==> config.mk <==
export PLATFORM = asap7
export DESIGN_NAME = mc_control_fsm
export DESIGN_NICKNAME = d
export VERILOG_FILES = /design/src/rtl/mc_control_fsm.sv
export SDC_FILE = /design/constraint.sdc
export NUM_CORES = 1
export LEC_CHECK = 0
export ABC_AREA = 0
export BUFFER_PORTS_ARGS = -buffer_cell BUFx2_ASAP7_75t_R
export CAP_MARGIN = 0
export CORE_MARGIN = 1
export CORE_UTILIZATION = 50
export CORNER = TC
export DETAILED_ROUTE_END_ITERATION = 7
export PLACE_DENSITY = 0.89
export SLEW_MARGIN = 10
export SYNTH_ARGS = -nofsm -noshare
export SYNTH_HDL_FRONTEND = slang
export SYNTH_SLANG_ARGS = --single-unit
==> constraint.sdc <==
# times in ps, capacitances in fF
create_clock -name clk -period 625 [get_ports clk]
set_input_delay 31.25 -clock clk [delete_from_list [all_inputs] [get_ports clk]]
set_output_delay 31.25 -clock clk [all_outputs]
set_load 1 [all_outputs]
==> src/rtl/mc_control_fsm.sv <==
// Main control FSM of the multicycle RV32I core: sequences fetch/decode/execute and drives every datapath enable.
// Optional build macro ILLEGAL_TRAP_EN: unknown opcodes park the FSM in TRAP and raise illegal_instr.
module mc_control_fsm #(
    parameter int ALUCTRL_W = 3
) (
    input  logic                 clk,
    input  logic                 rst_n,
    input  logic [6:0]           op,
    input  logic [2:0]           funct3,
    input  logic                 funct7b5,
    input  logic                 Zero,
    input  logic                 mem_ready,
    output logic                 PCWrite,
    output logic                 AdrSrc,
    output logic                 MemWrite,
    output logic                 IRWrite,
    output logic [1:0]           ResultSrc,
    output logic [1:0]           ALUSrcA,
    output logic [1:0]           ALUSrcB,
    output logic [1:0]           ImmSrc,
    output logic                 RegWrite,
    output logic [ALUCTRL_W-1:0] ALUControl,
    output logic                 mem_req,
`ifdef ILLEGAL_TRAP_EN
    output logic                 illegal_instr,
`endif
    output logic [3:0]           dbg_state
);

    typedef enum logic [3:0] {
        S_FETCH    = 4'd0,
        S_DECODE   = 4'd1,
        S_MEMADR   = 4'd2,
        S_MEMREAD  = 4'd3,
        S_MEMWB    = 4'd4,
        S_MEMWRITE = 4'd5,
        S_EXECR    = 4'd6,
        S_EXECI    = 4'd7,
        S_ALUWB    = 4'd8,
        S_JAL      = 4'd9,
        S_BEQ      = 4'd10,
        S_TRAP     = 4'd11
    } state_t;

    localparam logic [6:0] OP_LOAD  = 7'b0000011;
    localparam logic [6:0] OP_STORE = 7'b0100011;
    localparam logic [6:0] OP_RTYPE = 7'b0110011;
    localparam logic [6:0] OP_ITYPE = 7'b0010011;
    localparam logic [6:0] OP_JAL   = 7'b1101111;
    localparam logic [6:0] OP_BEQ   = 7'b1100011;

    localparam logic [ALUCTRL_W-1:0] ALU_ADD = ALUCTRL_W'(3'b000);
    localparam logic [ALUCTRL_W-1:0] ALU_SUB = ALUCTRL_W'(3'b001);
    localparam logic [ALUCTRL_W-1:0] ALU_AND = ALUCTRL_W'(3'b010);
    localparam logic [ALUCTRL_W-1:0] ALU_OR  = ALUCTRL_W'(3'b011);
    localparam logic [ALUCTRL_W-1:0] ALU_SLT = ALUCTRL_W'(3'b101);

    state_t state;
    state_t state_next;
    logic [ALUCTRL_W-1:0] alu_dec;

    assign dbg_state = state;

    always_ff @(posedge clk or negedge rst_n) begin
        if (!rst_n) begin
            state <= S_FETCH;
        end else begin
            state <= state_next;
        end
    end

    // ALU operation for R/I-type execute; sub only for R-type with funct7b5 set.
    always_comb begin
        alu_dec = ALU_ADD;
        case (funct3)
            3'b000:  alu_dec = (op[5] && funct7b5) ? ALU_SUB : ALU_ADD;
            3'b010:  alu_dec = ALU_SLT;
            3'b110:  alu_dec = ALU_OR;
            3'b111:  alu_dec = ALU_AND;
            default: alu_dec = ALU_ADD;
        endcase
    end

    // Memory handshake: mem_req is held for the whole access; an access completes
    // on a cycle where mem_req and mem_ready are both high, otherwise the FSM stalls.
    always_comb begin
        state_next = state;
        PCWrite    = 1'b0;
        AdrSrc     = 1'b0;
        MemWrite   = 1'b0;
        IRWrite    = 1'b0;
        ResultSrc  = 2'b00;
        ALUSrcA    = 2'b00;
        ALUSrcB    = 2'b00;
        ImmSrc     = 2'b00;
        RegWrite   = 1'b0;
        ALUControl = ALU_ADD;
        mem_req    = 1'b0;
`ifdef ILLEGAL_TRAP_EN
        illegal_instr = 1'b0;
`endif
        case (state)
            S_FETCH: begin
                mem_req    = 1'b1;
                ALUSrcB    = 2'b10;
                ResultSrc  = 2'b10;
                ALUControl = ALU_ADD;
                IRWrite    = mem_ready;
                PCWrite    = mem_ready;
                if (mem_ready) begin
                    state_next = S_DECODE;
                end
            end
            S_DECODE: begin
                ALUSrcA    = 2'b01;
                ALUSrcB    = 2'b01;
                ImmSrc     = 2'b10;
                ALUControl = ALU_ADD;
                case (op)
                    OP_LOAD, OP_STORE: state_next = S_MEMADR;
                    OP_RTYPE:          state_next = S_EXECR;
                    OP_ITYPE:          state_next = S_EXECI;
                    OP_JAL:            state_next = S_JAL;
                    OP_BEQ:            state_next = S_BEQ;
`ifdef ILLEGAL_TRAP_EN
                    default:           state_next = S_TRAP;
`else
                    default:           state_next = S_FETCH;
`endif
                endcase
            end
            S_MEMADR: begin
                ALUSrcA    = 2'b10;
                ALUSrcB    = 2'b01;
                ALUControl = ALU_ADD;
                if (op == OP_STORE) begin
                    ImmSrc     = 2'b01;
                    state_next = S_MEMWRITE;
                end else begin
                    ImmSrc     = 2'b00;
                    state_next = S_MEMREAD;
                end
            end
            S_MEMREAD: begin
                mem_req = 1'b1;
                AdrSrc  = 1'b1;
                if (mem_ready) begin
                    state_next = S_MEMWB;
                end
            end
            S_MEMWB: begin
                ResultSrc  = 2'b01;
                RegWrite   = 1'b1;
                state_next = S_FETCH;
            end
            S_MEMWRITE: begin
                mem_req  = 1'b1;
                AdrSrc   = 1'b1;
                MemWrite = 1'b1;
                if (mem_ready) begin
                    state_next = S_FETCH;
                end
            end
            S_EXECR: begin
                ALUSrcA    = 2'b10;
                ALUSrcB    = 2'b00;
                ALUControl = alu_dec;
                state_next = S_ALUWB;
            end
            S_EXECI: begin
                ALUSrcA    = 2'b10;
                ALUSrcB    = 2'b01;
                ImmSrc     = 2'b00;
                ALUControl = alu_dec;
                state_next = S_ALUWB;
            end
            S_ALUWB: begin
                ResultSrc  = 2'b00;
                RegWrite   = 1'b1;
                state_next = S_FETCH;
            end
            S_JAL: begin
                // PC takes the jump target from ALUOut while the ALU forms OldPC+4 for rd.
                ALUSrcA    = 2'b01;
                ALUSrcB    = 2'b10;
                ALUControl = ALU_ADD;
                ResultSrc  = 2'b00;
                PCWrite    = 1'b1;
                state_next = S_ALUWB;
            end
            S_BEQ: begin
                ALUSrcA    = 2'b10;
                ALUSrcB    = 2'b00;
                ALUControl = ALU_SUB;
                ResultSrc  = 2'b00;
                PCWrite    = Zero;
                state_next = S_FETCH;
            end
`ifdef ILLEGAL_TRAP_EN
            S_TRAP: begin
                illegal_instr = 1'b1;
                state_next    = S_TRAP;
            end
`endif
            default: begin
                state_next = S_FETCH;
            end
        endcase
    end

endmodule

After elaboration in Yosys (flattened, before gate mapping)
Cells that the tools add are included.
- bits in registers: 4
- input port bits: 15
- output and inout bits: 21
- word-level logic and storage cells: 57
- eq/ne operators: 22
- multiplexer cells: 20
- reductions and logical operators: 14
- operators by type and width (operator ; count):
    $pmux W4 S6 ; 1
    $pmux W4 S5 ; 1
    $eq A4 B3 Y1 const B ; 4
    $pmux W2 S2 ; 4
    $eq A7 B6 Y1 const B ; 2
    $eq A7 B7 Y1 const B ; 2
    $eq A4 B4 Y1 const B ; 3
    $mux W4 ; 3
    $pmux W3 S4 ; 1
    $reduce_or A2 Y1 ; 6
    $reduce_or A3 Y1 ; 3
    $eq A4 B2 Y1 const B ; 2
    $eq A7 B2 Y1 const B ; 1
    $eq A7 B5 Y1 const B ; 1
    $mux W1 ; 7
    $eq A3 B3 Y1 const B ; 2
    $ne A2 B2 Y1 const B ; 3
    $pmux W3 S2 ; 1
    $eq A4 B1 Y1 const B ; 1
    $logic_not A4 Y1 ; 1
    $reduce_or A4 Y1 ; 1
    $eq A3 B2 Y1 const B ; 1
    $logic_not A3 Y1 ; 1
    $mux W3 ; 1
    other kinds (3) ; 3

Longest topological paths before layout
Gate-level depths: netlist of run 1.
- word-level depth: 4
- depth in mapped cells: 5
- depth with buffers taken out: 4

Least setup slack after synthesis of run 1
No wires, ideal clock.
- kind: flip-flop to flip-flop
- start: register state[0] (netlist: dbg_state[0])
- end: register state[0] (netlist: dbg_state[0])
- arrival time: 204.2 ps
- data required time: 606.0 ps
- slack: 401.8 ps
- cell stages (with the launch flop): 6
- buffers on the path: 1
- period minus slack after synthesis: 223.2 ps
- cell sequence: DFFASRHQNx1 > INVx4 > AND4x1 > BUFx6f > AND4x1 > OA31x2
- longest elaborated chain between the ends: 3
- elaborated cells on any way between the ends: 14
- those cells by class: eq/ne: 10; mux: 1; reduce/logical: 3
- ends and longest elaborated chain (what ; line ; text):
    from (decl) ; 58 ; state_t state;
    from (signal assigned) ; 68 ; state <= state_next;
    $eq A4 B4 Y1 (tied with other cells) ; 102 ; case (state)
    $reduce_or A3 Y1 (no line) or $ne A2 B2 Y1 (tied branches) ; n/a ;
    $pmux W4 S6 or $reduce_and A3 Y1 (tied branches) ; n/a ;
Parallel ways exist; a longest one is shown, timed or not.
A chain may end at the register's enable or synchronous reset.

Worst setup path in the final report of run 1
- start: register state[1] (netlist: dbg_state[1])
- end: output ImmSrc[0]
- longest elaborated chain between the ends: 2
- elaborated cells on any way between the ends: 3
- those cells by class: eq/ne: 2; mux: 1
- ends and longest elaborated chain (what ; line ; text):
    $eq A4 B2 Y1 or $eq A4 B1 Y1 (tied branches) ; 102 ;
    $pmux W2 S2 (*) ; 102 ;
    to (decl) ; 20 ; output logic [1:0] ImmSrc,
Mark *: on every way between the ends. The rest lies on a longest branch, timed or not.

==> results.cfg, run 1 <==
[status]
status = finished, final reports clean

[synthesis]
yosysSeqAreaShare_pct = 16.7
synth_area_leaders = DFFASRHQNx1 (17%), AND2x2 (8.7%), AND4x1 (7.9%), AND3x1 (7.7%), AO32x1 (5.1%)
yosys_warnings = 1
syn_inst = 81
synth_top_cell_area_share_pct = 16.7
synth_area_sq_um = 9.10
synth_area_per_cell_sq_um = 0.112
synth_cell_types = 28
ys_seq_elements = 4
yosys.area.top_type = DFFASRHQNx1

[drt]
drtPass1Iterations = 4
drt-initial-drc-count = 46
drc = 0
post_drt_wl_per_cell_um = 1.50
wl_m4_um = 31
totalWireLength_um = 221
wl_m3_um = 113
vias = 872
via_per_inst = 5.93
m2_length_um = 65
drtAntennaViolNets = 0

[worst_setup_path]
cp.required_ps = 594
cp_max_fo = 12
slowest_stage = DFFASRHQNx1
crit_path_end_kind = primary output
timing.rr.end = dbg_state[0]
reg2reg_slack_ps = 363
worstRegToRegCells = 4
cpLargestDelayFamily = flip-flops
r2r_start = dbg_state[0]
cp_slowest_stage_delay_ps = 94
crit_type = flop to primary output
cp-start-kind = flop
cp_cell_sequence = INVx2 > AND4x1 > AND3x4 > BUFx2
arrival_ps = 265
critPathBufInv = 2

[global_routing]
grt_pass1_wl_um = 363
grt_pass1_vias = 847
gr-total-overflow = 0
grt_max_degree = 16
groute.usage.overall_pct = 7.64

[placement]
place_area_sq_um = 12.1
io_buffers = 35
hpwl_um = 194
dpl_worst_slack_ps = 366
gp_congestion = 0.483
place_inst = 143

[clock_network]
cts_tree = done
path_clk_slew_ps = 11
cts_buffers = 3
cts_resized = 0
clk_latency_ps = 35
cts_buffer_depth = 2
cts_max_level = 1
cts_root_buffer = BUFx2
cts.sinks = 4

[timing]
setup_tns_ps = 0
drv_slew = 0
min_period_ps = 296
setup_violations = 0
timing.hold.ws_ps = 3.79
fmaxAchievable_mhz = 3370
period_share_pct = 47.4
finalHoldViolCount = 0
finClkSkew_ps = 1.96
tightest_slew_ps = 112
slew_headroom_pct = 64.8
rsz0062_at_grt = false
fin_ws_ps = 329

[final_layout]
fin_area_sq_um = 12.4
largest_reg_flops = 4
final_net_count = 134
num_antenna_cells = 0
drive_gt1_share_pct = 56.4
area_delta_synth_final_pct = 36.2
instances_no_fill = 147

[power]
ir_worst_vdd_uv = 2370
power.density_nw_per_um2 = 6890
p_leak_nw = 10.2

[worst_hold_path]
hold_path.class = input pin to async pin

[floorplanning]
die_width_um = 6.27
rows = 15
die_area_sq_um = 39.3
io_pins = 36
die_y_um = 6.27
start_util_pct = 53.3
core_area_sq_um = 17.1

[flow_run]
drv_cap = 0
-- report_power, final --
part | internal, mW | switching, mW
Combinational | 0.0360 | 0.0254
Clock | 0.00483 | 0.00310
Sequential | 0.00857 | 0.00747
Total | 0.0494 | 0.0359
-- timing repair --
item / 4_1_cts / 5_1_grt
endpoints found under the setup margin: 0 / 0
setup buffers: 0 / 0
hold endpoints to repair: 4 / 0
hold buffers: 1 / 0
-- synthesized netlist by cell type --
cell type    count
AND2x2           9
AOI21x1          3
NAND2x1          2
AND5x1           1
AO211x2          1
AND4x1           7
NOR2x1           4
TIEHIx1          1
BUFx2            4
INVx1            7
NOR3x1           1
OR3x1            2
OR5x1            1
XOR2x2           2
BUFx6f           1
DFFASRHQNx1      4
AO32x1           4
OR4x2            1
AND3x4           1
AND3x1           8
OA21x2           4
OAI21x1          1
BUFx4f           1
OR2x2            4
INVx2            2
AO21x1           2
OA31x2           2
INVx4            1
-- worst reg2reg max path, stage delays in order, from the launching register on --
cell,delay (ps)
DFFASRHQNx1,102
INVx4,21
AND4x1,49
AND4x1,43
OA31x2,30
-- through the flow --
stage,util [%],total power [mW]
after floorplan,-,0.0638
after global placement,70.9,0.0769
after detailed placement,70.9,0.0776
after CTS,72.6,0.0858
after global routing,72.6,0.0891
final,72.6,0.0854
-- cell usage in the layout (no fill, tap or decap), types with 3 or more instances in the layout --
cell type and instances:
TIEHIx1 4, AND2x2 9, AND3x1 8, OR2x2 4, OA21x2 4, BUFx2 39
AOI21x1 3, DFFASRHQNx1 4, AND4x1 7, NOR2x1 4, INVx1 7, AO32x1 4
-- cells by family (layout without fill, tap and decap cells) --
family / after synthesis / count (layout) / synth area share [%]
buffers and inverters: 16 / 49 / 11.7
other: 1 / 4 / 0.481
AND/OR/NAND/NOR: 41 / 41 / 43.6
XOR/XNOR: 2 / 2 / 3.53
AO/OA/AOI/OAI: 17 / 17 / 24.0
flip-flops: 4 / 4 / 16.7
-- area by class of cell --
cell class	count	area, sq um
well taps	30	0.875
clock buffers	3	0.219
tie cells	4	0.175
repair buffers	36	2.62
multi-input cells	60	6.47
inverters	10	0.510
fillers	106	4.67
flip-flops and latches	4	1.52
-- metal layers --
metal	global-route usage, %	part of all wire, %	vias to the layer above
M1	-	-	356
M2	13.5	29	444
M3	16.5	51	51
M4	4.01	14	21
M5	3.29	5.0	0
M6	0	0	0
M7	0	0	-
-- worst max-delay path by stage --
stage	startpoint	end	slack, ps	cells past startpoint
after floorplan	dbg_state[0]	dbg_state[0]	402	5
after global placement	dbg_state[0]	dbg_state[0]	370	4
after detailed placement	dbg_state[0]	dbg_state[0]	366	4
after CTS	dbg_state[1]	ImmSrc[0]	330	4
after global routing	dbg_state[1]	ImmSrc[0]	322	4
final	dbg_state[1]	ImmSrc[0]	329	4
(Power assumes the default switching activity.)
==> run 2: changes to the inputs <==
--- a/config.mk
+++ b/config.mk
@@ -9,10 +9,10 @@
 export BUFFER_PORTS_ARGS = -buffer_cell BUFx2_ASAP7_75t_R
 export CAP_MARGIN = 0
 export CORE_MARGIN = 1
-export CORE_UTILIZATION = 50
+export CORE_UTILIZATION = 42
 export CORNER = TC
 export DETAILED_ROUTE_END_ITERATION = 7
-export PLACE_DENSITY = 0.89
+export PLACE_DENSITY = 0.81
 export SLEW_MARGIN = 10
 export SYNTH_ARGS = -nofsm -noshare
 export SYNTH_HDL_FRONTEND = slang
==> constraint.sdc (replaced) <==
# times in ps, capacitances in fF
create_clock -name clk -period 270 [get_ports clk]
set_input_delay 13.5 -clock clk [delete_from_list [all_inputs] [get_ports clk]]
set_output_delay 13.5 -clock clk [all_outputs]
set_load 1 [all_outputs]
==> run 2 against run 1 <==
Compared with the run above: critical path depth increased by 1; final cell count increased by 5.4%; register-to-register slack got worse by 330 ps; worst hold slack improved by 0.81 ps; sequential share of layout area decreased by 0.59 points; setup slack got worse by 320 ps; clock-buffer cell count unchanged; critical path type unchanged; critical endpoint is now PCWrite; highest routed layer unchanged.
==> results.cfg, run 2 (synthesis results as in run 1) <==
[placement]
place_area_sq_um = 12.5
io_buffers = 35
hpwl_um = 199
gp_congestion = 0.483

[power]
ir_worst_vdd_uv = 5630
total_power_mw = 0.209
p_leak_nw = 11.1
power.density_nw_per_um2 = 16000

[timing]
drv_slew = 0
period_share_pct = 95.4
tightest_slew_ps = 76.3
slew_headroom_pct = 76.1
finalHoldViolCount = 0
fmaxAchievable_mhz = 3880
setup_tns_ps = 0
rsz0062_at_grt = false
finClkSkew_ps = 1.25
setup_violations = 0
min_period_ps = 258

[global_routing]
grt_pass1_vias = 886
grt_max_degree = 11
groute.usage.overall_pct = 6.48
gr-total-overflow = 0
grt_pass1_wl_um = 366

[floorplanning]
io_pins = 36
start_util_pct = 45.9
die_area_sq_um = 44.3
rows = 16
die_width_um = 6.65
die_y_um = 6.65
core_area_sq_um = 19.8

[final_layout]
ff_latch_area_sq_um = 1.52
drive_gt1_share_pct = 58.5
num_antenna_cells = 0
fin_area_sq_um = 13.0
final_net_count = 140
fin_util_pct = 65.7
largest_reg_flops = 4
fill_cells = 123
multi_input_area_sq_um = 6.47
layout_commonest_cell = BUFx2
final_cell_mix = BUFx2 (40), AND2x2 (9), AND3x1 (8)
area_delta_synth_final_pct = 43.1

[drt]
drt-initial-drc-count = 23
drc = 0
drtPass1Iterations = 3
post_drt_wl_per_cell_um = 1.48
totalWireLength_um = 229
via_per_inst = 5.68
vias = 880
drtAntennaViolNets = 0

[worst_setup_path]
cp_max_fo = 8
cp_slowest_stage_delay_ps = 82
critPathBufInv = 3
slowest_stage = DFFASRHQNx1
cp-start-kind = flop
cp.required_ps = 257
crit_path_end_kind = primary output
arrival_ps = 244
cp_cell_sequence = BUFx3 > INVx1 > AND4x1 > OA21x2 > BUFx2
crit_type = flop to primary output
cpLargestDelayFamily = flip-flops

[clock_network]
path_clk_slew_ps = 9
cts_buffers = 3
cts_resized = 0
cts.sinks = 4
cts_tree = done
cts_buffer_depth = 2
cts_max_level = 1
clk_latency_ps = 33
cts_root_buffer = BUFx2

[flow_run]
drv_cap = 0

[worst_hold_path]
hold_path.class = input pin to async pin

[status]
status = finished, final reports clean
## run 2: cell count changes in the layout (fill, tap and decap cells not counted)
cell,previous run,this run
BUFx2,39,40
BUFx3,0,4
BUFx6f,0,1
## run 2: tightest hold or removal path, delay by kind of cell
family / cells / cell delay (ps)
buf+inv: 3 / 51
## run 2: final timing paths
check                                  start           end  slack, ps  cells after the start
worst max-delay path            dbg_state[3]       PCWrite         12                      5
max in group asynchronous              rst_n  dbg_state[1]        250                      3
worst min-delay path                   rst_n  dbg_state[2]          5                      3
worst max register to register  dbg_state[2]  dbg_state[0]         34                      3
min in group clk                       op[6]  dbg_state[0]         31                      3
worst min register to register  dbg_state[1]  dbg_state[1]        106                      3
## run 2: layer usage
layer	GRT usage, %	wire length, um
M6	0	0
M4	2.82	26
M7	0	0
M5	2.98	13
M2	11.0	71
M3	14.6	118
## run 2: what timing repair did
item / 4_1_cts / 5_1_grt
hold endpoints to repair: 4 / 0
endpoints found under the setup margin: 0 / 1
hold buffers: 2 / 0
setup buffers: 0 / 1
## run 2: area by class of cell
class | count | area share, %
Multi-Input combinational cell | 60 | 49.7
Timing Repair Buffer | 42 | 24.5
Sequential cell | 4 | 11.6
Tap cell | 32 | 7.17
Inverter | 10 | 3.92
Clock buffer | 3 | 1.68
Tie cell | 4 | 1.34
## run 2: through the flow
stage / setup slack (ps) / cells / hold slack, ps
after detailed placement: 22.4 / 149 / 8.36
after global placement: 29.4 / 149 / 8.47
after global routing: 5.75 / 155 / 3.28
after CTS: 9.51 / 154 / 2.63
after floorplan: 46.8 / 84 / -7.66
final: 12.4 / 155 / 4.61
## run 2: report_power, final
group | leakage, nW | internal (mW) | switching (mW)
Clock | 0.205 | 0.0111 | 0.00636
Combinational | 10.3 | 0.0933 | 0.0721
Sequential | 0.618 | 0.0198 | 0.00620
Total | 11.1 | 0.124 | 0.0847
==> run 3: changes to the inputs <==
--- a/config.mk
+++ b/config.mk
@@ -12,6 +12,7 @@
 export CORE_UTILIZATION = 42
 export CORNER = TC
 export DETAILED_ROUTE_END_ITERATION = 7
+export GPL_TIMING_DRIVEN = 0
 export PLACE_DENSITY = 0.81
 export SLEW_MARGIN = 10
 export SYNTH_ARGS = -nofsm -noshare
==> run 3 against run 2 <==
Compared with the run above: utilization is 0.29 points higher; sequential share of layout area is 0.052 points lower; die area stayed put; first-iteration DRC count is 52% higher; setup slack worse by 4.6 ps; critical path depth stayed put; combinational power hardly changed.
==> results.cfg, run 3 (synthesis results as in run 1) <==
[worst_setup_path]
cp.required_ps = 257
crit_top_cell = BUFx2
arrival_ps = 249
crit_type = flop to primary output
slowest_stage = DFFASRHQNx1
critPathBufInv = 3
cpLargestDelayFamily = buffers and inverters
cp_max_fo = 10
crit_path_end_kind = primary output
cp_cell_sequence = BUFx2 > AND4x1 > BUFx2 > AND2x2 > BUFx2
cp_slowest_stage_delay_ps = 77
cp-start-kind = flop

[placement]
gp_congestion = 0.460
hpwl_um = 188
io_buffers = 35
dpl_worst_slack_ps = 36.1

[drt]
drc = 0
post_drt_wl_per_cell_um = 1.40
totalWireLength_um = 219
drt-initial-drc-count = 35
via_per_inst = 5.79
drtAntennaViolNets = 0
vias = 903
drtPass1Iterations = 3

[floorplanning]
die_area_sq_um = 44.3
die_width_um = 6.65
core_area_sq_um = 19.8
start_util_pct = 45.9
rows = 16
die_y_um = 6.65
io_pins = 36

[global_routing]
groute.usage.overall_pct = 6.27
grt_pass1_vias = 909
grt_pass1_wl_um = 360
gr-total-overflow = 0
grt_max_degree = 11

[clock_network]
cts_buffer_depth = 2
cts_resized = 0
cts_max_level = 1
postCtsSetupRepairBufs = 0
cts_root_buffer = BUFx2
cts.sinks = 4
postCtsHoldBufs = 2
path_clk_slew_ps = 10
cts_buffers = 3
cts_tree = done
clk_latency_ps = 34

[timing]
fin_ws_ps = 7.85
finClkSkew_ps = 1.30
setup_tns_ps = 0
tightest_slew_ps = 59.4
finalHoldViolCount = 0
setup_violations = 0
rsz0062_at_grt = false
slew_headroom_pct = 81.4
fmaxAchievable_mhz = 3810
drv_slew = 0
period_share_pct = 97.1
min_period_ps = 262

[final_layout]
drive_gt1_share_pct = 58.9
final_net_count = 141
largest_reg_flops = 4
final_cell_mix = BUFx2 (44), AND2x2 (9), AND3x1 (8)
area_delta_synth_final_pct = 43.7
layout_commonest_cell = BUFx2
num_antenna_cells = 0
fill_cells = 142

[power]
ir_worst_vdd_uv = 6090
p_leak_nw = 11.0
power.density_nw_per_um2 = 16200

[flow_run]
drv_cap = 0

[status]
status = finished, final reports clean

[worst_hold_path]
hold_path.class = input pin to async pin
## run 3: cell count changes in the layout (fill, tap and decap cells not counted), sizes merged
| cell | delta |
|---|---|
| BUF | +1 |
## run 3: worst paths after layout
check                               end  slack, ps    startpoint  cells past startpoint
max                             IRWrite          8  dbg_state[0]                      5
min                        dbg_state[2]          2         rst_n                      3
max reg2reg                dbg_state[0]         35  dbg_state[0]                      4
min reg2reg                dbg_state[1]        110  dbg_state[1]                      3
max in group asynchronous  dbg_state[1]        253         rst_n                      3
min in group clk           dbg_state[0]         31         op[6]                      3
## run 3: area by class of cell
cell class / count / area [sq um] / share of cell area [%]
Tie cell: 4 / 0.175 / 1.34
Buffer: 6 / 0.554 / 4.24
Multi-Input combinational cell: 60 / 6.47 / 49.5
Sequential cell: 4 / 1.52 / 11.6
Tap cell: 32 / 0.933 / 7.13
Timing Repair Buffer: 37 / 2.70 / 20.6
Inverter: 10 / 0.510 / 3.90
Clock buffer: 3 / 0.219 / 1.67
## run 3: stage by stage
step	hold WS, ps	util (%)	instances	power [mW]	area, sq um
finish	1.94	66.0	156	0.212	13.1
detailed placement	8.47	64.1	151	0.195	12.7
floorplan	-7.66	-	84	0.148	9.23
CTS	1.90	66.0	156	0.213	13.1
global placement	8.00	64.1	151	0.193	12.7
global route	2.15	66.0	156	0.221	13.1
## run 3: per-layer routing
| metal | wire (um) | track usage, % | up-vias |
|---|---|---|---|
| M7 | 0 | 0 | - |
| M6 | 0 | 0 | 0 |
| M5 | 11 | 2.19 | 0 |
| M4 | 19 | 2.62 | 16 |
| M3 | 108 | 13.6 | 52 |
| M2 | 79 | 12.1 | 465 |
| M1 | - | - | 370 |
## run 3: worst reg2reg max path, stage by stage (launching register included)
cell	delay, ps
DFFASRHQNx1	78
BUFx2	44
OR3x1	42
AOI21x1	20
OA31x2	33
## run 3: report_power, final
part / internal (mW) / total, mW / switching, mW
combinational: 0.0956 / 0.168 / 0.0722
clock: 0.0112 / 0.0179 / 0.00676
sequential: 0.0198 / 0.0266 / 0.00674
total: 0.127 / 0.212 / 0.0857
